The PDK used here is IHP SG13G2 with a modified .lib file: the timing, capacitance and power values were changed, while the .lef, .gds and wire RC files are unchanged. All results below are for the modified .lib, and differ from what the original PDK gives.

<file path="src/rtl/jtcps1_pack_pkg.sv">
// rtl/jtcps1_pack_pkg.sv - shared types and constants for the ROM-download write packer
// Contents: active-low byte-mask constants, 42-bit FIFO entry struct,
// pack FSM state encoding and the half-word merge helper.
package jtcps1_pack_pkg;

    localparam logic [1:0] MASK_LO = 2'b10;   // low byte only
    localparam logic [1:0] MASK_HI = 2'b01;   // high byte only
    localparam logic [1:0] MASK_W  = 2'b00;   // full word

    typedef struct packed {
        logic [1:0]  ba;
        logic [1:0]  mask;
        logic [15:0] data;
        logic [21:0] addr;
    } pack_entry_t;

    typedef enum logic {
        ST_EMPTY = 1'b0,
        ST_HALF  = 1'b1
    } pack_state_t;

    // Combine two complementary halves of the same word. The low lane comes
    // from whichever half carried MASK_LO, the high lane from the other one.
    function automatic pack_entry_t merge_halves(input pack_entry_t a, input pack_entry_t b);
        pack_entry_t lo;
        pack_entry_t hi;
        pack_entry_t m;
        lo     = (a.mask == MASK_LO) ? a : b;
        hi     = (a.mask == MASK_LO) ? b : a;
        m      = a;
        m.mask = MASK_W;
        m.data = {hi.data[15:8], lo.data[7:0]};
        return m;
    endfunction

endpackage

</file>
<file path="src/rtl/jtcps1_pack_fifo.sv">
// rtl/jtcps1_pack_fifo.sv - small synchronous FIFO of packed SDRAM write entries
// Ports: clk, rst (sync, active high); push_a/din_a first entry, push_b/din_b
// second entry in the same cycle (only honoured together with push_a);
// pop; head (registered entry at the read pointer); full, empty, count.
// The caller guarantees there is room for every pushed entry.
import jtcps1_pack_pkg::*;

module jtcps1_pack_fifo #(
    parameter int AW = 2
) (
    input  logic        clk,
    input  logic        rst,
    input  logic        push_a,
    input  pack_entry_t din_a,
    input  logic        push_b,
    input  pack_entry_t din_b,
    input  logic        pop,
    output pack_entry_t head,
    output logic        full,
    output logic        empty,
    output logic [AW:0] count
);

    localparam int DEPTH = 1 << AW;

    pack_entry_t   mem [DEPTH];
    logic [AW-1:0] rd_ptr;
    logic [AW-1:0] wr_ptr;
    logic          do_pop;
    logic          do_push_b;
    logic [1:0]    npush;

    assign do_pop    = pop && !empty;
    assign do_push_b = push_a && push_b;
    assign npush     = {1'b0, push_a} + {1'b0, do_push_b};

    assign empty = (count == '0);
    assign full  = (count == (AW+1)'(DEPTH));
    assign head  = mem[rd_ptr];

    always_ff @(posedge clk) begin
        if (push_a)    mem[wr_ptr]           <= din_a;
        if (do_push_b) mem[wr_ptr + AW'(1)]  <= din_b;
    end

    // Pointers wrap naturally at DEPTH; a push and a pop on a full FIFO
    // leave the occupancy unchanged.
    always_ff @(posedge clk) begin
        if (rst) begin
            rd_ptr <= '0;
            wr_ptr <= '0;
            count  <= '0;
        end else begin
            wr_ptr <= wr_ptr + AW'(npush);
            rd_ptr <= rd_ptr + AW'(do_pop);
            count  <= count + (AW+1)'(npush) - (AW+1)'(do_pop);
        end
    end

endmodule

</file>
<file path="src/rtl/jtcps1_prog_pack.sv">
// rtl/jtcps1_prog_pack.sv - merges byte-lane ROM-download writes into 16-bit SDRAM writes
// Upstream: prog_addr/prog_data/prog_mask/prog_ba/prog_we in, prog_rdy accept pulse out.
// SDRAM: sdram_addr/din/mask/ba and sdram_wr out (FIFO head), sdram_ack in (pop).
// Control: clk, rst (sync, active high), downloading (falling edge flushes),
// pack_busy out. Optional macro JTCPS1_PACK_CHK_EN adds pack_chk[15:0],
// a running sum of the enabled byte lanes of every word sent to SDRAM.
import jtcps1_pack_pkg::*;

module jtcps1_prog_pack #(
    parameter int         FIFO_AW = 2,
    parameter logic [5:0] TOUT    = 6'd32
) (
    input  logic        clk,
    input  logic        rst,
    input  logic        downloading,
    input  logic [21:0] prog_addr,
    input  logic [15:0] prog_data,
    input  logic [1:0]  prog_mask,
    input  logic [1:0]  prog_ba,
    input  logic        prog_we,
    output logic        prog_rdy,
    output logic [21:0] sdram_addr,
    output logic [15:0] sdram_din,
    output logic [1:0]  sdram_mask,
    output logic [1:0]  sdram_ba,
    output logic        sdram_wr,
    input  logic        sdram_ack,
    output logic        pack_busy
`ifdef JTCPS1_PACK_CHK_EN
    ,output logic [15:0] pack_chk
`endif
);

    localparam int DEPTH = 1 << FIFO_AW;

    pack_state_t      state;
    pack_entry_t      pend;
    logic [5:0]       cnt;
    logic             flush_req;
    logic             dl_q;

    pack_entry_t      new_e;
    pack_entry_t      head;
    pack_entry_t      din_a;
    pack_entry_t      din_b;
    logic             push_a;
    logic             push_b;
    logic             fifo_full;
    logic             fifo_empty;
    logic [FIFO_AW:0] fifo_count;

    logic             do_pop;
    logic [FIFO_AW:0] free;
    logic [1:0]       need;
    logic             dl_fall;
    logic             flush;
    logic             flush_go;
    logic             can_merge;
    logic             capture;

    assign new_e = '{ba: prog_ba, mask: prog_mask, data: prog_data, addr: prog_addr};

    assign do_pop  = sdram_ack && !fifo_empty;
    // A slot freed by this cycle's pop is usable by this cycle's push.
    assign free    = (FIFO_AW+1)'(DEPTH) - fifo_count + (FIFO_AW+1)'(do_pop);
    assign dl_fall = dl_q && !downloading;

    // A pending half leaves on timeout or on the end of the download; a
    // falling edge that arrives while the FIFO is full is remembered.
    assign flush    = (state == ST_HALF) && ((cnt == TOUT) || flush_req || dl_fall);
    assign flush_go = flush && (!fifo_full || do_pop);

    assign can_merge = (state == ST_HALF) && (pend.addr == prog_addr) && (pend.ba == prog_ba) &&
                       (((prog_mask == MASK_LO) && (pend.mask == MASK_HI)) ||
                        ((prog_mask == MASK_HI) && (pend.mask == MASK_LO)));

    // Slots the capture would consume: a lone half in EMPTY costs nothing,
    // a non-matching write in HALF also evicts the pending half.
    always_comb begin
        need = 2'd0;
        if (state == ST_EMPTY)
            need = (prog_mask == MASK_W) ? 2'd1 : 2'd0;
        else if (can_merge)
            need = 2'd1;
        else
            need = (prog_mask == MASK_W) ? 2'd2 : 2'd1;
    end

    assign capture = prog_we && !prog_rdy && !flush && (free >= (FIFO_AW+1)'(need));

    always_comb begin
        push_a = 1'b0;
        push_b = 1'b0;
        din_a  = new_e;
        din_b  = new_e;
        if (flush_go) begin
            push_a = 1'b1;
            din_a  = pend;
        end else if (capture) begin
            if (state == ST_EMPTY) begin
                push_a = (prog_mask == MASK_W);
            end else if (can_merge) begin
                push_a = 1'b1;
                din_a  = merge_halves(pend, new_e);
            end else begin
                push_a = 1'b1;
                din_a  = pend;
                push_b = (prog_mask == MASK_W);
            end
        end
    end

    always_ff @(posedge clk) begin
        if (rst) begin
            state     <= ST_EMPTY;
            pend      <= '0;
            cnt       <= '0;
            flush_req <= 1'b0;
            dl_q      <= 1'b0;
            prog_rdy  <= 1'b0;
        end else begin
            dl_q     <= downloading;
            prog_rdy <= capture;
            if (flush_go) begin
                state     <= ST_EMPTY;
                cnt       <= '0;
                flush_req <= 1'b0;
            end else if (capture) begin
                cnt <= '0;
                if (state == ST_HALF && can_merge) begin
                    state <= ST_EMPTY;
                end else if (prog_mask == MASK_W) begin
                    state <= ST_EMPTY;
                end else begin
                    pend  <= new_e;
                    state <= ST_HALF;
                end
            end else if (state == ST_HALF) begin
                if (cnt != TOUT) cnt <= cnt + 6'd1;
                if (dl_fall) flush_req <= 1'b1;
            end else begin
                cnt       <= '0;
                flush_req <= 1'b0;
            end
        end
    end

    jtcps1_pack_fifo #(.AW(FIFO_AW)) u_fifo (
        .clk    (clk),
        .rst    (rst),
        .push_a (push_a),
        .din_a  (din_a),
        .push_b (push_b),
        .din_b  (din_b),
        .pop    (sdram_ack),
        .head   (head),
        .full   (fifo_full),
        .empty  (fifo_empty),
        .count  (fifo_count)
    );

    // Outputs read zero while the FIFO is empty so stale memory never shows.
    assign sdram_wr   = !fifo_empty;
    assign sdram_addr = fifo_empty ? '0 : head.addr;
    assign sdram_din  = fifo_empty ? '0 : head.data;
    assign sdram_mask = fifo_empty ? '0 : head.mask;
    assign sdram_ba   = fifo_empty ? '0 : head.ba;
    assign pack_busy  = (state == ST_HALF) || !fifo_empty;

`ifdef JTCPS1_PACK_CHK_EN
    logic [15:0] chk;

    always_ff @(posedge clk) begin
        if (rst || (!dl_q && downloading))
            chk <= '0;
        else if (do_pop)
            chk <= chk + {head.mask[1] ? 8'h00 : head.data[15:8],
                          head.mask[0] ? 8'h00 : head.data[7:0]};
    end

    assign pack_chk = chk;
`endif

endmodule
</file>
<file path="config.mk">
export PLATFORM = ihp-sg13g2
export DESIGN_NAME = jtcps1_prog_pack
export DESIGN_NICKNAME = d
export VERILOG_FILES = /design/src/rtl/jtcps1_pack_pkg.sv /design/src/rtl/jtcps1_pack_fifo.sv /design/src/rtl/jtcps1_prog_pack.sv
export SDC_FILE = /design/constraint.sdc
export NUM_CORES = 1
export LEC_CHECK = 0
export ABC_CLOCK_PERIOD_IN_PS = 3600
export BUFFER_PORTS_ARGS = -buffer_cell sg13g2_buf_1
export CORE_MARGIN = 25
export CORE_UTILIZATION = 37
export DETAILED_ROUTE_END_ITERATION = 16
export HOLD_SLACK_MARGIN = 0.15
export LIB_FILES = /design/modified/sg13g2_stdcell_typ_1p20V_25C.lib
export PLACE_DENSITY = 0.52
export REMOVE_ABC_BUFFERS = 1
export SLEW_MARGIN = 20
export SYNTH_ARGS = -nofsm -noshare
export SYNTH_HDL_FRONTEND = slang
export SYNTH_SLANG_ARGS = --single-unit
</file>
<file path="constraint.sdc">
create_clock -name clk -period 3.6 [get_ports clk]
set_input_delay 0.9 -clock clk [delete_from_list [all_inputs] [get_ports clk]]
set_output_delay 0.9 -clock clk [all_outputs]
set_load 0.005 [all_outputs]
</file>
<file path="ihp-sg13g2_excerpts/config.mk">
# From ihp-sg13g2/config.mk (excerpt)
# A value set with ?= is a default, which the design's own settings replace.
export DONT_USE_CELLS += \
sg13g2_lgcp_1 \
sg13g2_sighold \
sg13g2_slgcp_1 \
sg13g2_dfrbp_2
export CORE_MARGIN ?= 17.5
export PLACE_DENSITY ?= 0.65
export MIN_ROUTING_LAYER    ?= Metal2
export MAX_ROUTING_LAYER    ?= Metal5
</file>
<file path="ihp-sg13g2_excerpts/tech.lef">
# From ihp-sg13g2/lef/sg13g2_tech.lef (excerpt)
LAYER Metal2
  TYPE ROUTING ;
  DIRECTION VERTICAL ;
  PITCH 0.48 ;
  WIDTH 0.20 ;
END Metal2
LAYER Metal3
  TYPE ROUTING ;
  DIRECTION HORIZONTAL ;
  PITCH 0.42 ;
  WIDTH 0.20 ;
END Metal3
LAYER Metal4
  TYPE ROUTING ;
  DIRECTION VERTICAL ;
  PITCH 0.48 ;
  WIDTH 0.20 ;
END Metal4
LAYER Metal5
  TYPE ROUTING ;
  DIRECTION HORIZONTAL ;
  PITCH 0.42 ;
  WIDTH 0.20 ;
END Metal5
# From ihp-sg13g2/lef/sg13g2_stdcell.lef (excerpt)
SITE CoreSite
  CLASS CORE ;
  SIZE 0.48 BY 3.78 ;
END CoreSite
</file>
<file path="ihp-sg13g2_excerpts/setRC.tcl">
# From ihp-sg13g2/setRC.tcl (excerpt)
# Resistance in kohm and capacitance in pF, per um of wire. Final timing uses extracted values instead.
set_layer_rc -layer Metal2 -resistance 2.53519E-03 -capacitance 1.69121E-04
set_layer_rc -layer Metal3 -resistance 1.54329E-03 -capacitance 1.82832E-04
set_layer_rc -layer Metal4 -resistance 6.31424E-04 -capacitance 1.66454E-04
set_layer_rc -layer Metal5 -resistance 6.84051E-04 -capacitance 8.57431E-05
set_wire_rc -signal -resistance 2.07259E-03 -capacitance 1.73072E-04
set_wire_rc -clock -resistance 2.48603E-03 -capacitance 1.44812E-04
</file>
<file path="ihp-sg13g2_excerpts/modified/cells.lib">
/* modified .lib: these are not the original PDK's values */
/* An excerpt, not the whole library; the values are the modified ones that the flow read. Cells:
   for some kinds of gate, the type with the most instances after synthesis of run 1. Some cells of
   the worst setup path after layout of run 1 are included. Some of that path's arcs have their
   delay table, with only the index points near the path's slews and loads. Where several tables fit
   an arc's edges, the slowest sets its delay; tables that set no delay on this path are left out.
   The other tables are samples, cut to their first index points. Other cells, attributes and tables
   are omitted. */
/* /design/modified/sg13g2_stdcell_typ_1p20V_25C.lib (modified) */
library (sg13g2_stdcell_typ_1p20V_25C) {
  delay_model : table_lookup;
  capacitive_load_unit (1,pf);
  leakage_power_unit : "1pW";
  time_unit : "1ns";
  voltage_unit : "1V";
  nom_voltage : 1.2;
  power_lut_template (POWER_7x7ds1) {
    variable_1 : input_transition_time;
    variable_2 : total_output_net_capacitance;
  }
  lu_table_template (TIMING_DELAY_7x7ds1) {
    variable_1 : input_net_transition;
    variable_2 : total_output_net_capacitance;
  }
  power_lut_template (passive_POWER_7x1ds1) {
    variable_1 : input_transition_time;
  }
  cell (sg13g2_a21oi_1) {
    area : 9.072;
    cell_leakage_power : 114.477;
    pin (Y) {
      direction : "output";
      function : "!((A1*A2)+B1)";
      timing () {
        related_pin : "A1";
        timing_sense : negative_unate;
        timing_type : combinational;
        cell_rise (TIMING_DELAY_7x7ds1) {
          index_1 ("0.0186, 0.0966, 0.174");
          index_2 ("0.001, 0.0234, 0.039");
          values ( \
            "0.055354, 0.21087, 0.317108", \
            "0.0857244, 0.249171, 0.35591", \
            "0.102349, 0.281373, 0.389471" \
          );
        }
      }
    }
    pin (A1) {
      direction : "input";
      capacitance : 0.00274267;
    }
    pin (A2) {
      direction : "input";
      capacitance : 0.00277504;
    }
    pin (B1) {
      direction : "input";
      capacitance : 0.00261924;
    }
  }
  cell (sg13g2_and3_1) {
    area : 12.7008;
    cell_leakage_power : 82.1307;
    pin (X) {
      direction : "output";
      function : "(A*B*C)";
      timing () {
        related_pin : "A";
        timing_sense : positive_unate;
        timing_type : combinational;
        cell_rise (TIMING_DELAY_7x7ds1) {
          index_1 ("0.0186, 0.0966");
          index_2 ("0.001, 0.0234");
          values ( \
            "0.12676, 0.233366", \
            "0.171597, 0.278923" \
          );
        }
      }
    }
    pin (A) {
      direction : "input";
      capacitance : 0.00240893;
    }
    pin (B) {
      direction : "input";
      capacitance : 0.00238869;
    }
    pin (C) {
      direction : "input";
      capacitance : 0.00239636;
    }
  }
  cell (sg13g2_buf_2) {
    area : 9.072;
    cell_leakage_power : 168.837;
    pin (X) {
      direction : "output";
      function : "A";
      timing () {
        related_pin : "A";
        timing_sense : positive_unate;
        timing_type : combinational;
        cell_rise (TIMING_DELAY_7x7ds1) {
          index_1 ("0.0186, 0.0966");
          index_2 ("0.001, 0.0468, 0.078");
          values ( \
            "0.0807384, 0.181731, 0.244752", \
            "0.134652, 0.237201, 0.300154" \
          );
        }
      }
    }
    pin (A) {
      direction : "input";
      capacitance : 0.0024621;
    }
  }
  cell (sg13g2_dfrbpq_1) {
    area : 48.9888;
    cell_leakage_power : 260.363;
    pin (Q) {
      direction : "output";
      function : "IQ";
      timing () {
        related_pin : "CLK";
        timing_sense : non_unate;
        timing_type : rising_edge;
        cell_rise (TIMING_DELAY_7x7ds1) {
          index_1 ("0.0186, 0.0966");
          index_2 ("0.001, 0.0234, 0.039");
          values ( \
            "0.187574, 0.265867, 0.317846", \
            "0.23266, 0.311642, 0.363761" \
          );
        }
      }
    }
    pin (CLK) {
      direction : "input";
      capacitance : 0.00285277;
      internal_power () {
        rise_power (passive_POWER_7x1ds1) {
          index_1 ("0.0186, 0.0966, 0.174");
          values ( \
            "0.00927931, 0.00895482, 0.008977" \
          );
        }
      }
    }
    pin (D) {
      direction : "input";
      capacitance : 0.00146221;
    }
    pin (RESET_B) {
      direction : "input";
      capacitance : 0.00523926;
    }
    ff (IQ,IQN) {
      clear : "RESET_B'";
      clocked_on : "CLK";
      next_state : "D";
    }
  }
  cell (sg13g2_inv_1) {
    area : 5.4432;
    cell_leakage_power : 29.6115;
    pin (Y) {
      direction : "output";
      function : "!(A)";
      timing () {
        related_pin : "A";
        timing_sense : negative_unate;
        timing_type : combinational;
        cell_rise (TIMING_DELAY_7x7ds1) {
          index_1 ("0.0186, 0.0966");
          index_2 ("0.001, 0.0234, 0.039");
          values ( \
            "0.0248833, 0.102725, 0.155046", \
            "0.0481984, 0.154129, 0.208534" \
          );
        }
      }
    }
    pin (A) {
      direction : "input";
      capacitance : 0.00226529;
    }
  }
  cell (sg13g2_mux2_1) {
    area : 18.144;
    cell_leakage_power : 137.95;
    pin (X) {
      direction : "output";
      function : "(!S*A0)+(S*A1)";
      timing () {
        related_pin : "S";
        timing_sense : negative_unate;
        timing_type : combinational;
        when : "(A0 * !A1)";
        cell_fall (TIMING_DELAY_7x7ds1) {
          index_1 ("0.0186, 0.0966, 0.174");
          index_2 ("0.001, 0.0234");
          values ( \
            "0.203752, 0.300885", \
            "0.252828, 0.349856", \
            "0.284101, 0.380955" \
          );
        }
      }
      internal_power () {
        related_pin : "S";
        rise_power (POWER_7x7ds1) {
          index_1 ("0.0186, 0.0966");
          index_2 ("0.001, 0.0234");
          values ( \
            "0.0061722, 0.00643101", \
            "0.00611009, 0.00635578" \
          );
        }
      }
    }
    pin (A0) {
      direction : "input";
      capacitance : 0.00225225;
    }
    pin (A1) {
      direction : "input";
      capacitance : 0.00233653;
    }
    pin (S) {
      direction : "input";
      capacitance : 0.00409075;
    }
  }
  cell (sg13g2_nand3_1) {
    area : 9.072;
    cell_leakage_power : 57.542;
    pin (Y) {
      direction : "output";
      function : "!(A*B*C)";
      internal_power () {
        related_pin : "C";
        rise_power (POWER_7x7ds1) {
          index_1 ("0.0186, 0.0966");
          index_2 ("0.001, 0.0234, 0.039");
          values ( \
            "0.00146687, 0.00147431, 0.0014496", \
            "0.00133445, 0.00140776, 0.00140414" \
          );
        }
      }
    }
    pin (A) {
      direction : "input";
      capacitance : 0.00328294;
    }
    pin (B) {
      direction : "input";
      capacitance : 0.00343082;
    }
    pin (C) {
      direction : "input";
      capacitance : 0.00339625;
    }
  }
  cell (sg13g2_nand3b_1) {
    area : 12.7008;
    pin (Y) {
      direction : "output";
      function : "!(!A_N*B*C)";
      timing () {
        related_pin : "B";
        timing_sense : negative_unate;
        timing_type : combinational;
        cell_rise (TIMING_DELAY_7x7ds1) {
          index_1 ("0.0186, 0.0966, 0.174");
          index_2 ("0.001, 0.0234, 0.039");
          values ( \
            "0.0288846, 0.0923127, 0.135298", \
            "0.0564668, 0.135245, 0.179378", \
            "0.071565, 0.1698, 0.218418" \
          );
        }
      }
    }
    pin (A_N) {
      direction : "input";
      capacitance : 0.00253372;
    }
    pin (B) {
      direction : "input";
      capacitance : 0.00338932;
    }
    pin (C) {
      direction : "input";
      capacitance : 0.00340842;
    }
  }
  cell (sg13g2_nor2b_1) {
    area : 9.072;
    cell_leakage_power : 70.3393;
    pin (Y) {
      direction : "output";
      function : "!(A+!B_N)";
      timing () {
        related_pin : "B_N";
        timing_sense : positive_unate;
        timing_type : combinational;
        cell_fall (TIMING_DELAY_7x7ds1) {
          index_1 ("0.0186, 0.0966");
          index_2 ("0.001, 0.0234");
          values ( \
            "0.102536, 0.196479", \
            "0.160643, 0.256641" \
          );
        }
      }
    }
    pin (A) {
      direction : "input";
      capacitance : 0.00230955;
    }
    pin (B_N) {
      direction : "input";
      capacitance : 0.00179008;
    }
  }
  cell (sg13g2_o21ai_1) {
    area : 9.072;
    cell_leakage_power : 91.1808;
    pin (Y) {
      direction : "output";
      function : "!((A1+A2)*B1)";
      timing () {
        related_pin : "A1";
        timing_sense : negative_unate;
        timing_type : combinational;
        cell_rise (TIMING_DELAY_7x7ds1) {
          index_1 ("0.0186, 0.0966, 0.174");
          index_2 ("0.001, 0.0234");
          values ( \
            "0.0989254, 0.330968", \
            "0.141115, 0.378927", \
            "0.168548, 0.419972" \
          );
        }
      }
    }
    pin (A1) {
      direction : "input";
      capacitance : 0.00330412;
    }
    pin (A2) {
      direction : "input";
      capacitance : 0.00327379;
    }
    pin (B1) {
      direction : "input";
      capacitance : 0.00314544;
    }
  }
  cell (sg13g2_or2_1) {
    area : 9.072;
    cell_leakage_power : 93.0649;
    pin (X) {
      direction : "output";
      function : "(A+B)";
    }
    pin (A) {
      direction : "input";
      capacitance : 0.00219719;
    }
    pin (B) {
      direction : "input";
      capacitance : 0.00204444;
    }
  }
  cell (sg13g2_or3_1) {
    area : 12.7008;
    pin (X) {
      direction : "output";
      function : "(A+B+C)";
      timing () {
        related_pin : "B";
        timing_sense : positive_unate;
        timing_type : combinational;
        cell_fall (TIMING_DELAY_7x7ds1) {
          index_1 ("0.0966, 0.174, 0.3294");
          index_2 ("0.001, 0.0234");
          values ( \
            "0.231283, 0.34266", \
            "0.26221, 0.375929", \
            "0.309536, 0.428179" \
          );
        }
      }
    }
    pin (A) {
      direction : "input";
      capacitance : 0.00230886;
    }
    pin (B) {
      direction : "input";
      capacitance : 0.00224959;
    }
    pin (C) {
      direction : "input";
      capacitance : 0.00213874;
    }
  }
  cell (sg13g2_tiehi) {
    area : 7.2576;
    cell_leakage_power : 38.9043;
    pin (L_HI) {
      direction : "output";
      function : "1";
    }
  }
  cell (sg13g2_xor2_1) {
    area : 14.5152;
    cell_leakage_power : 109.042;
    pin (X) {
      direction : "output";
      function : "(A^B)";
      timing () {
        related_pin : "B";
        timing_sense : non_unate;
        timing_type : combinational;
        cell_fall (TIMING_DELAY_7x7ds1) {
          index_1 ("0.174, 0.3294, 0.6408");
          index_2 ("0.001, 0.0234");
          values ( \
            "0.154403, 0.379521", \
            "0.19947, 0.483667", \
            "0.262263, 0.639134" \
          );
        }
      }
    }
    pin (A) {
      direction : "input";
      capacitance : 0.00459622;
    }
    pin (B) {
      direction : "input";
      capacitance : 0.00410849;
    }
  }
}
</file>
# results with the modified .lib
The excerpt's cells in the synthesized netlist of run 1
{"lib_cell": "dfrbpq_1", "count": 227, "area_um2": 11120.5}
{"lib_cell": "nand3_1", "count": 209, "area_um2": 1896.0}
{"lib_cell": "mux2_1", "count": 203, "area_um2": 3683.2}
{"lib_cell": "o21ai_1", "count": 99, "area_um2": 898.1}
{"lib_cell": "nor2b_1", "count": 91, "area_um2": 825.6}
{"lib_cell": "buf_2", "count": 82, "area_um2": 743.9}
{"lib_cell": "xor2_1", "count": 27, "area_um2": 391.9}
{"lib_cell": "a21oi_1", "count": 15, "area_um2": 136.1}
{"lib_cell": "inv_1", "count": 11, "area_um2": 59.9}
{"lib_cell": "and3_1", "count": 6, "area_um2": 76.2}
{"lib_cell": "or2_1", "count": 5, "area_um2": 45.4}
{"lib_cell": "nand3b_1", "count": 2, "area_um2": 25.4}
{"lib_cell": "or3_1", "count": 1, "area_um2": 12.7}
{"lib_cell": "tiehi", "count": 1, "area_um2": 7.3}
{"lib_cell": "other types (23)", "count": 309, "area_um2": 4350.7}
{"lib_cell": "total", "count": 1288, "area_um2": 24272.9}

Slew, load and delay along the final worst setup path of run 1
Extracted parasitics: loads include the wires, and delays are computed at the effective capacitance, not at the whole load.
{"block": "layout_launch", "path_type": "input port to flip-flop", "port_arrival_ns": 0.9000}
{"lib_cell": "buf_1", "pins": "A->X", "edges": "rise->rise", "input_wire_delay_ns": 0.0000, "input_slew_ns": 0.0001, "fanout": 6, "output_load_pF": 0.0395, "arc_delay_ns": 0.2183}
{"lib_cell": "xor2_1", "pins": "B->X", "edges": "rise->fall", "input_wire_delay_ns": 0.0014, "input_slew_ns": 0.2390, "fanout": 2, "output_load_pF": 0.0163, "arc_delay_ns": 0.3436}
{"lib_cell": "nor4_1", "pins": "A->Y", "edges": "fall->rise", "input_wire_delay_ns": 0.0003, "input_slew_ns": 0.2615, "fanout": 1, "output_load_pF": 0.0248, "arc_delay_ns": 0.8065}
{"lib_cell": "nand3_1", "pins": "C->Y", "edges": "rise->fall", "input_wire_delay_ns": 0.0008, "input_slew_ns": 0.7971, "fanout": 1, "output_load_pF": 0.0032, "arc_delay_ns": 0.1850}
{"lib_cell": "or3_1", "pins": "B->X", "edges": "fall->fall", "input_wire_delay_ns": 0.0000, "input_slew_ns": 0.1265, "fanout": 5, "output_load_pF": 0.0194, "arc_delay_ns": 0.3354}
{"lib_cell": "nand3b_1", "pins": "B->Y", "edges": "fall->rise", "input_wire_delay_ns": 0.0002, "input_slew_ns": 0.1293, "fanout": 2, "output_load_pF": 0.0132, "arc_delay_ns": 0.1102}
{"lib_cell": "buf_8", "pins": "A->X", "edges": "rise->rise", "input_wire_delay_ns": 0.0001, "input_slew_ns": 0.0859, "fanout": 8, "output_load_pF": 0.0931, "arc_delay_ns": 0.1794}
{"lib_cell": "buf_2", "pins": "A->X", "edges": "rise->rise", "input_wire_delay_ns": 0.0013, "input_slew_ns": 0.0856, "fanout": 4, "output_load_pF": 0.0227, "arc_delay_ns": 0.1755}
{"lib_cell": "mux2_1", "pins": "S->X", "edges": "rise->fall", "input_wire_delay_ns": 0.0003, "input_slew_ns": 0.0828, "fanout": 1, "output_load_pF": 0.0051, "arc_delay_ns": 0.2618}
{"lib_cell": "nor2b_1", "pins": "B_N->Y", "edges": "fall->fall", "input_wire_delay_ns": 0.0001, "input_slew_ns": 0.0612, "fanout": 1, "output_load_pF": 0.0028, "arc_delay_ns": 0.1418}
{"block": "layout_path_end", "t_arrival_ns": 3.6620, "required_time_ns": 3.9141, "setup_slack_ns": 0.2521}

# results with the modified .lib
==> results of run 1 <==
[power by group through the flow]
stage          clock network, mW  registers (mW)  logic [mW]
2_1_floorplan                  0            3.76       0.620
3_3_place_gp                   0            3.85       0.900
3_5_place_dp                   0            3.86       0.906
4_1_cts                     2.38            3.82       0.914
5_1_grt                     2.48            3.87        1.02
6_report                    2.35            3.81       0.904
[critical path, cell delays in order]
cell and delay [ns]:
buf_1 0.22, xor2_1 0.34, nor4_1 0.81, nand3_1 0.18, or3_1 0.34, nand3b_1 0.11, buf_8 0.18, buf_2 0.18
mux2_1 0.26, nor2b_1 0.14
[state kept, by name, indices dropped and copies added, names as in the netlist, 2 cells and up]
| name | count |
|---|---|
| u_fifo.mem | 168 |
| pend | 42 |
| cnt | 6 |
| u_fifo.count | 3 |
| u_fifo.rd_ptr | 2 |
| u_fifo.wr_ptr | 2 |
[final cells by class]
| class | count | area [um^2] |
|---|---|---|
| Fill cell | 3855 | 36400 |
| Multi-Input combinational cell | 872 | 11200 |
| Sequential cell | 227 | 11100 |
| Timing Repair Buffer | 261 | 2530 |
| Clock buffer | 42 | 1710 |
| Tie cell | 227 | 1650 |
| Inverter | 11 | 59.9 |
[per-stage QoR]
| stage | TNS (ns) | util, % | setup slack (ns) |
|---|---|---|---|
| final | 0 | 43.7 | 0.252 |
| after global routing | 0 | 43.7 | 0.0665 |
| after CTS | 0 | 43.7 | 0.109 |
| after detailed placement | -10.03 | 41.0 | -0.288 |
| after global placement | -9.12 | 41.0 | -0.254 |
| after floorplan | -50.84 | - | -0.458 |
[logic make-up after synthesis]
group           after synthesis
simple gates                454
compound gates              140
mux                         245
xor+xnor                     33
flops                       227
other cells                   1
buf+inv                     188
[synth_stat cells, types with 6 or more instances]
cell type and instances:
dfrbpq_1 227, nand3_1 209, mux2_1 203, o21ai_1 99, nor2b_1 91, buf_2 82
nand2_1 69, buf_1 55, mux4_1 42, nor2_1 28, xor2_1 27, buf_4 22
buf_8 17, a21oi_1 15, a21o_1 13, inv_1 11, nand2b_1 11, nor4_1 11
a221oi_1 6, and3_1 6, xnor2_1 6
[how the worst max path moves through the flow]
stage                             endpoint  slack, ns
after global routing               pend[1]       0.07
after global placement             pend[7]      -0.25
after CTS                    sdram_din[12]       0.11
after detailed placement          pend[33]      -0.29
final                             pend[33]       0.25
after floorplan           u_fifo.mem[0][0]      -0.46
[timing repair]
| item | CTS | global route |
|---|---|---|
| gates resized for setup | 0 | 1 |
| endpoints found under the setup margin | 0 | 11 |
| hold buffers | 0 | 0 |
[metal layers]
| metal | up-vias | GRT usage, % | routed length, um |
|---|---|---|---|
| Metal1 | 5214 | - | - |
| Metal2 | 4522 | 18.0 | 28500 |
| Metal3 | 153 | 12.4 | 24300 |
| Metal4 | 2 | 0.100 | 1110 |
| Metal5 | - | 0 | 20 |
==> impl_metrics.csv, run 1 <==
group,metric,value,unit
outcome,status,"finished, final reports clean",
route,vias,9891,
pwr,p_int,5.64,mW
global_routing,track_usage,7.49,%
timing,setup-violations-final,0,
die,fp.dieW,306,um
clocking,root_buffer,"buf_8",
clocking,cts_num_sinks,227,
place,dp.cells,1598,
die,die_height,306,um
synth,synth_mux_area_share,21.8,%
pwr,p_sw_share,20.2,%
die,core-area,64700,um^2
synth,yosys.area_share.simple,16.7,%
hold_path,min-delay-path-class,"reg -> reg",
pwr,p_leak,1640,nW
synth,ys_warn_count,1,
clocking,htree_levels,3,
synth,synth_comb_area_leader,"multiplexers",
timing,final_hold_viol_count,0,
clocking,numCtsBuffers,38,
pwr,p_comb_share,12.8,%
cells_and_area,drive_gt1_share,7.26,%
critical_path,setup.worst_path.start,"prog_addr[17]",
cells_and_area,design_area,28200,um^2
critical_path,reg2reg_to,"u_fifo.mem[1][26]",
synth,synth_top_area_share,45.8,%
clocking,cts_tree,"done",
clocking,clock_path_buffers,3,
cells_and_area,nets,1685,
timing,period_share,93.0,%
hold_path,worstHoldStart,"u_fifo.mem[2][40]",
critical_path,start_kind,"input port",
cells_and_area,final_cell_mix,"dfrbpq_1, tiehi, nand3_1",
cells_and_area,n_antenna_cell,0,
critical_path,crit_arrival,3.66,ns
critical_path,ff2ff_path_depth,7,
route,viasPerCell,6.03,
die,start_util,37.5,%
timing,rsz0062_at_grt,"false",
synth,ys_ff_latch,227,
die,die_area,93700,um^2
pwr,p_per_area,250,nW/um^2
place,gp_congestion,0.490,
die,tapCellCount,0,
route,route.detailed.drc,0,
global_routing,grt_pass1_wl,80100,um
timing,max_slew_margin,65.4,%
timing,worstMarginPinSlew,0.868,ns
synth,synth_area_per_cell,18.8,um^2
pwr,vdd_ir_drop_max,2.32,mV
synth,synth_area_leader_cell,"dfrbpq_1",
hold_path,hold_end,"u_fifo.mem[2][40]",
place,dp_hpwl,41200,um
timing,whs,0.355,ns
pwr,p_clk_share,33.2,%
route,drt_first_iter_violations,460,
synth,syn_area,24300,um^2
timing,maxSlewViolCount,0,
pwr,p_sw,1.43,mW
synth,yosysSeqAreaShare,45.8,%
timing,clock.fmax,0.299,GHz
global_routing,antenna_found_initial,0,
global_routing,grt_remaining_overflow,0,
critical_path,r2r_start,"pend[1]",
synth,synth_xor_area_share,1.97,%
clocking,clkLatencyLatePin,0.46,ns
die,ios,92,
synth,synth_cell_types,37,
critical_path,cp_max_fo,8,
clocking,clk_pin_slew_worst_paths,0.04,ns
hold_path,holdPathStages,2,
route,routedWlPerCell,32.9,um
die,num_rows,67,
critical_path,r2r_setup_slack,0.63,ns
synth,synthCells,1288,
clocking,post_cts.repair.setup_buffers,0,
timing,period_minus_slack,3.35,ns
pwr,power,7.06,mW
critical_path,crit_required,3.91,ns
global_routing,grt_max_degree,9,
timing,clock_skew,0.0139,ns
cells_and_area,syn2layout_area_growth,16.4,%
place,dpl_cell_area,26500,um^2
route,wl,53900,um
place,port_buffers,91,
job,cap_viol_max_count,0,
pwr,seq_power_share,54.0,%
synth,synth.top_cells.by_area,"dfrbpq_1, mux2_1, nand3_1",
timing,drv_fanout,0,
synth,ys.flop_type,"dfrbpq_1",
global_routing,grt_pass1_vias,10400,
critical_path,worstSetupEndpointType,"flip-flop",
cells_and_area,instances_no_fill,1640,
route,ant_nets,0,
critical_path,critPathKind,"in -> reg",
synth,synth-compound-area-share,5.64,%
route,drt_first_pass_iters,4,
Note: power is estimated with default switching activity, not from simulation.
==> inputs of run 2 (changes only) <==
CORE_ASPECT_RATIO = 1.5   (was default)
# results with the modified .lib
==> impl_metrics.csv, run 2 (same netlist as run 1, synthesis figures left out) <==
group,metric,value,unit
critical_path,critPathKind,"reg -> out",
die,die_area,94200,um^2
job,cap_viol_max_count,0,
clocking,cts_num_sinks,227,
global_routing,antenna_found_initial,0,
route,viasPerCell,5.99,
timing,max_slew_margin,78.3,%
timing,drv_fanout,0,
clocking,htree_levels,3,
critical_path,worstSetupEndpointType,"output port",
cells_and_area,n_antenna_cell,0,
timing,whs,0.349,ns
timing,rsz0062_at_grt,"false",
timing,final_hold_viol_count,0,
cells_and_area,syn2layout_area_growth,16.6,%
clocking,numCtsBuffers,38,
cells_and_area,largest_reg_flops,168,
die,num_rows,82,
pwr,p_leak,1630,nW
critical_path,r2r_start,"cnt[0]",
clocking,clock_path_buffers,3,
route,drt_first_iter_violations,493,
global_routing,grt_pass1_vias,10600,
timing,clock.fmax,0.314,GHz
timing,period_minus_slack,3.18,ns
die,fp.dieW,259,um
clocking,clkLatencyLatePin,0.40,ns
pwr,vdd_ir_drop_max,3.59,mV
cells_and_area,drive_gt1_share,7.20,%
route,drt_first_pass_iters,4,
pwr,p_per_area,257,nW/um^2
route,routedWlPerCell,32.4,um
hold_path,hold_end,"u_fifo.mem[3][38]",
place,port_buffers,91,
critical_path,crit_required,2.70,ns
timing,clock_skew,0.0101,ns
clocking,cts_hold_buf,0,
clocking,root_buffer,"buf_16",
cells_and_area,nets,1684,
route,ant_nets,0,
route,route.detailed.drc,0,
timing,worstMarginPinSlew,0.545,ns
global_routing,track_usage,7.46,%
place,dpl_cell_area,26400,um^2
critical_path,reg2reg_to,"u_fifo.mem[2][41]",
critical_path,ff2ff_path_depth,10,
global_routing,grt_pass1_wl,79300,um
clocking,ctsResizeCount,0,
hold_path,worstHoldStart,"u_fifo.mem[3][38]",
hold_path,min-delay-path-class,"reg -> reg",
critical_path,start_kind,"flip-flop",
cells_and_area,regMostFlops,"u_fifo.mem",
outcome,status,"finished, final reports clean",
hold_path,holdPathStages,2,
global_routing,grt_max_degree,9,
critical_path,r2r_setup_slack,0.72,ns
clocking,clk_pin_slew_worst_paths,0.04,ns
clocking,cts_tree,"done",
timing,maxSlewViolCount,0,
die,die_height,364,um
critical_path,cp_max_fo,8,
place,dp_hpwl,41200,um
route,vias,9825,
die,tapCellCount,0,
cells_and_area,design_area,28300,um^2
die,ios,92,
critical_path,crit_arrival,2.28,ns
route,wl,53100,um
timing,setup-violations-final,0,
die,core-area,64600,um^2
cells_and_area,final_cell_mix,"dfrbpq_1, tiehi, nand3_1",
place,gp_congestion,0.474,
cells_and_area,reg_top3,"u_fifo.mem (168), pend (42), cnt (6)",
die,start_util,37.6,%
cells_and_area,nFillCells,3867,
clocking,post_cts.repair.setup_buffers,0,
timing,period_share,88.4,%
global_routing,grt_remaining_overflow,0,
[run 2: cell count changes in the layout (fill, tap and decap cells not counted), sizes merged]
cell	before	now
buf	303	302
[run 2: per-layer routing]
layer	share of wire [%]	global-route usage (%)	routed length (um)
Metal2	55	18.6	29000
Metal3	43	11.7	23000
Metal4	2.1	0.123	1090
Metal5	0.011	0	6
[run 2: worst max path at each step]
| stage | start | end | slack, ns |
|---|---|---|---|
| floorplan | downloading | u_fifo.mem[0][0] | -0.46 |
| global placement | downloading | u_fifo.mem[0][41] | 0.16 |
| detailed placement | prog_addr[13] | u_fifo.mem[3][23] | 0.14 |
| CTS | u_fifo.rd_ptr[0] | sdram_din[14] | 0.31 |
| global route | u_fifo.rd_ptr[0] | sdram_din[10] | 0.22 |
| finish | u_fifo.rd_ptr[0] | sdram_din[14] | 0.42 |
[run 2: cell type report]
type / instances / area, um^2 / area share (%)
Sequential cell: 227 / 11100 / 39.3
Multi-Input combinational cell: 872 / 11200 / 39.5
Clock buffer: 42 / 1910 / 6.73
Inverter: 11 / 59.9 / 0.211
Tie cell: 227 / 1650 / 5.82
Timing Repair Buffer: 260 / 2400 / 8.49
[run 2: power by group]
| group | total (mW) | internal, mW | switching (mW) |
|---|---|---|---|
| clock network | 2.57 | 1.76 | 0.814 |
| registers | 3.82 | 3.59 | 0.227 |
| logic | 0.893 | 0.481 | 0.412 |
| total | 7.28 | 5.83 | 1.45 |
[run 2: metrics by stage]
| stage | instances | worst slack [ns] | setup TNS (ns) | utilization (%) | total power [mW] |
|---|---|---|---|---|---|
| CTS | 1639 | 0.311 | 0 | 43.8 | 7.33 |
| floorplan | 1337 | -0.458 | -50.84 | - | 4.38 |
| finish | 1639 | 0.418 | 0 | 43.8 | 7.28 |
| detailed placement | 1597 | 0.137 | 0 | 40.9 | 4.76 |
| global route | 1639 | 0.221 | 0 | 43.8 | 7.57 |
| global placement | 1597 | 0.157 | 0 | 40.9 | 4.74 |
[run 2: worst max-delay path, stage by stage (launching register included)]
cell and delay [ns]:
dfrbpq_1 0.51, buf_8 0.30, buf_2 0.32, mux4_1 0.44, nor2b_1 0.15, buf_1 0.14
==> inputs of run 3 (changes only) <==
GPL_TIMING_DRIVEN = 0   (was default)
# results with the modified .lib
==> impl_metrics.csv, run 3 (same netlist as run 1, synthesis figures left out) <==
group,metric,value,unit
global_routing,grt_pass1_wl,86600,um
clocking,cts_hold_buf,0,
timing,whs,0.357,ns
route,drt_first_pass_iters,5,
place,dp.cells,1563,
place,dp_hpwl,44700,um
pwr,p_per_area,261,nW/um^2
route,wl,60300,um
critical_path,start_kind,"input port",
critical_path,path_cells,"buf_1 -> nand2b_1 -> o21ai_1 -> a221oi_1 -> a21o_2 -> buf_1 -> buf_1 -> nand2_2 -> buf_2 -> buf_4 -> mux2_1 -> mux2_1",
route,viasPerCell,6.22,
cells_and_area,instances_no_fill,1622,
timing,final_hold_viol_count,0,
die,die_area,94200,um^2
timing,clock.fmax,0.283,GHz
timing,maxSlewViolCount,0,
die,core-area,64600,um^2
clocking,numCtsBuffers,38,
cells_and_area,drive_gt1_share,6.29,%
clocking,clkLatencyLatePin,0.40,ns
hold_path,min-delay-path-class,"reg -> reg",
global_routing,grt_remaining_overflow,0,
place,gp_congestion,0.477,
die,ios,92,
critical_path,cpPeakStageDelay,0.34,ns
timing,drv_fanout,0,
critical_path,crit_arrival,3.78,ns
die,die_height,364,um
cells_and_area,final_util,43.2,%
critical_path,critPathTopFamily,"buffers and inverters",
pwr,p_leak,1630,nW
outcome,status,"finished, final reports clean",
route,routedWlPerCell,37.2,um
timing,max_slew_margin,73.1,%
critical_path,crit_slowest_cell,"a221oi_1",
critical_path,cpMostUsedCell,"buf_1",
global_routing,antenna_found_initial,0,
job,cap_viol_max_count,0,
clocking,cts_tree,"done",
clocking,cts_num_sinks,227,
place,port_buffers,91,
global_routing,grt_max_degree,9,
global_routing,track_usage,8.39,%
timing,setup-violations-final,0,
cells_and_area,reg_top3,"u_fifo.mem (168), pend (42), cnt (6)",
critical_path,cp_max_fo,8,
die,tapCellCount,0,
cells_and_area,n_antenna_cell,0,
timing,period_share,98.2,%
route,route.detailed.drc,0,
route,drt_first_iter_violations,550,
cells_and_area,largest_reg_flops,168,
clocking,clk_pin_slew_worst_paths,0.04,ns
die,start_util,37.6,%
critical_path,path_buf_inv,5,
clocking,htree_levels,3,
critical_path,worstSetupEndpointType,"flip-flop",
clocking,clock_path_buffers,3,
die,fp.dieW,259,um
die,num_rows,82,
timing,rsz0062_at_grt,"true",
cells_and_area,final_cell_mix,"dfrbpq_1, tiehi, nand3_1",
timing,clock_skew,0.00825,ns
global_routing,grt_pass1_vias,10500,
cells_and_area,syn2layout_area_growth,15.0,%
timing,period_minus_slack,3.53,ns
route,ant_nets,0,
critical_path,crit_required,3.84,ns
timing,worstMarginPinSlew,0.675,ns
cells_and_area,regMostFlops,"u_fifo.mem",
critical_path,critPathKind,"in -> reg",
cells_and_area,nets,1667,
clocking,root_buffer,"buf_16",
route,vias,10100,
pwr,vdd_ir_drop_max,5.38,mV
-- run 3: where the power goes --
part | internal (mW) | switching, mW
combinational | 0.459 | 0.432
clock | 1.76 | 0.827
sequential | 3.59 | 0.216
total | 5.81 | 1.47
-- run 3: worst paths after layout --
path	from	end	slack [ns]	cells past startpoint
worst max register to register	cnt[0]	u_fifo.mem[3][26]	0.20	11
worst min register to register	u_fifo.mem[0][4]	u_fifo.mem[0][4]	0.36	2
worst min-delay path	u_fifo.mem[0][4]	u_fifo.mem[0][4]	0.36	2
worst max-delay path	sdram_ack	u_fifo.mem[3][15]	0.07	12
-- run 3: metrics by stage --
stage / cell area (um^2) / total power, mW / setup TNS (ns) / setup WS, ns
after floorplan: 24000 / 4.38 / -50.84 / -0.458
after global placement: 24700 / 4.70 / -647.59 / -4.24
after detailed placement: 25600 / 4.72 / -132.70 / -1.33
after CTS: 27600 / 7.29 / -0.00442 / -0.00442
after global routing: 27900 / 7.54 / -0.644 / -0.0532
final: 27900 / 7.28 / 0 / 0.0664
-- run 3: what timing repair did --
item / in CTS / in global routing
pin swaps: 3 / 9
setup endpoints to repair: 160 / 184
resized for setup: 29 / 29
setup buffers: 4 / 13
-- run 3: metal layers --
layer	global-route usage [%]	wire length, um	part of all wire (%)	vias to the layer above
Metal4	0.0637	1410	2.3	2
Metal1	-	-	-	5203
Metal5	0	11	0.018	-
Metal3	13.6	27000	45	178
Metal2	20.6	31900	53	4701
-- run 3: worst register-to-register path, stage by stage (launching register included) --
cell      delay (ns)
dfrbpq_1        0.28
nor4_2          0.35
a221oi_1        0.29
buf_1           0.24
or2_1           0.20
buf_1           0.18
buf_1           0.28
a21oi_1         0.14
buf_1           0.33
buf_4           0.35
buf_2           0.31
mux2_1          0.31
-- run 3: final cells by class --
type                            instances  area (um^2)
Tie cell                              227         1650
Inverter                               11         59.9
Fill cell                            3907        36600
Multi-Input combinational cell        872        11200
Timing Repair Buffer                  243         1970
Clock buffer                           42         1910
Sequential cell                       227        11100
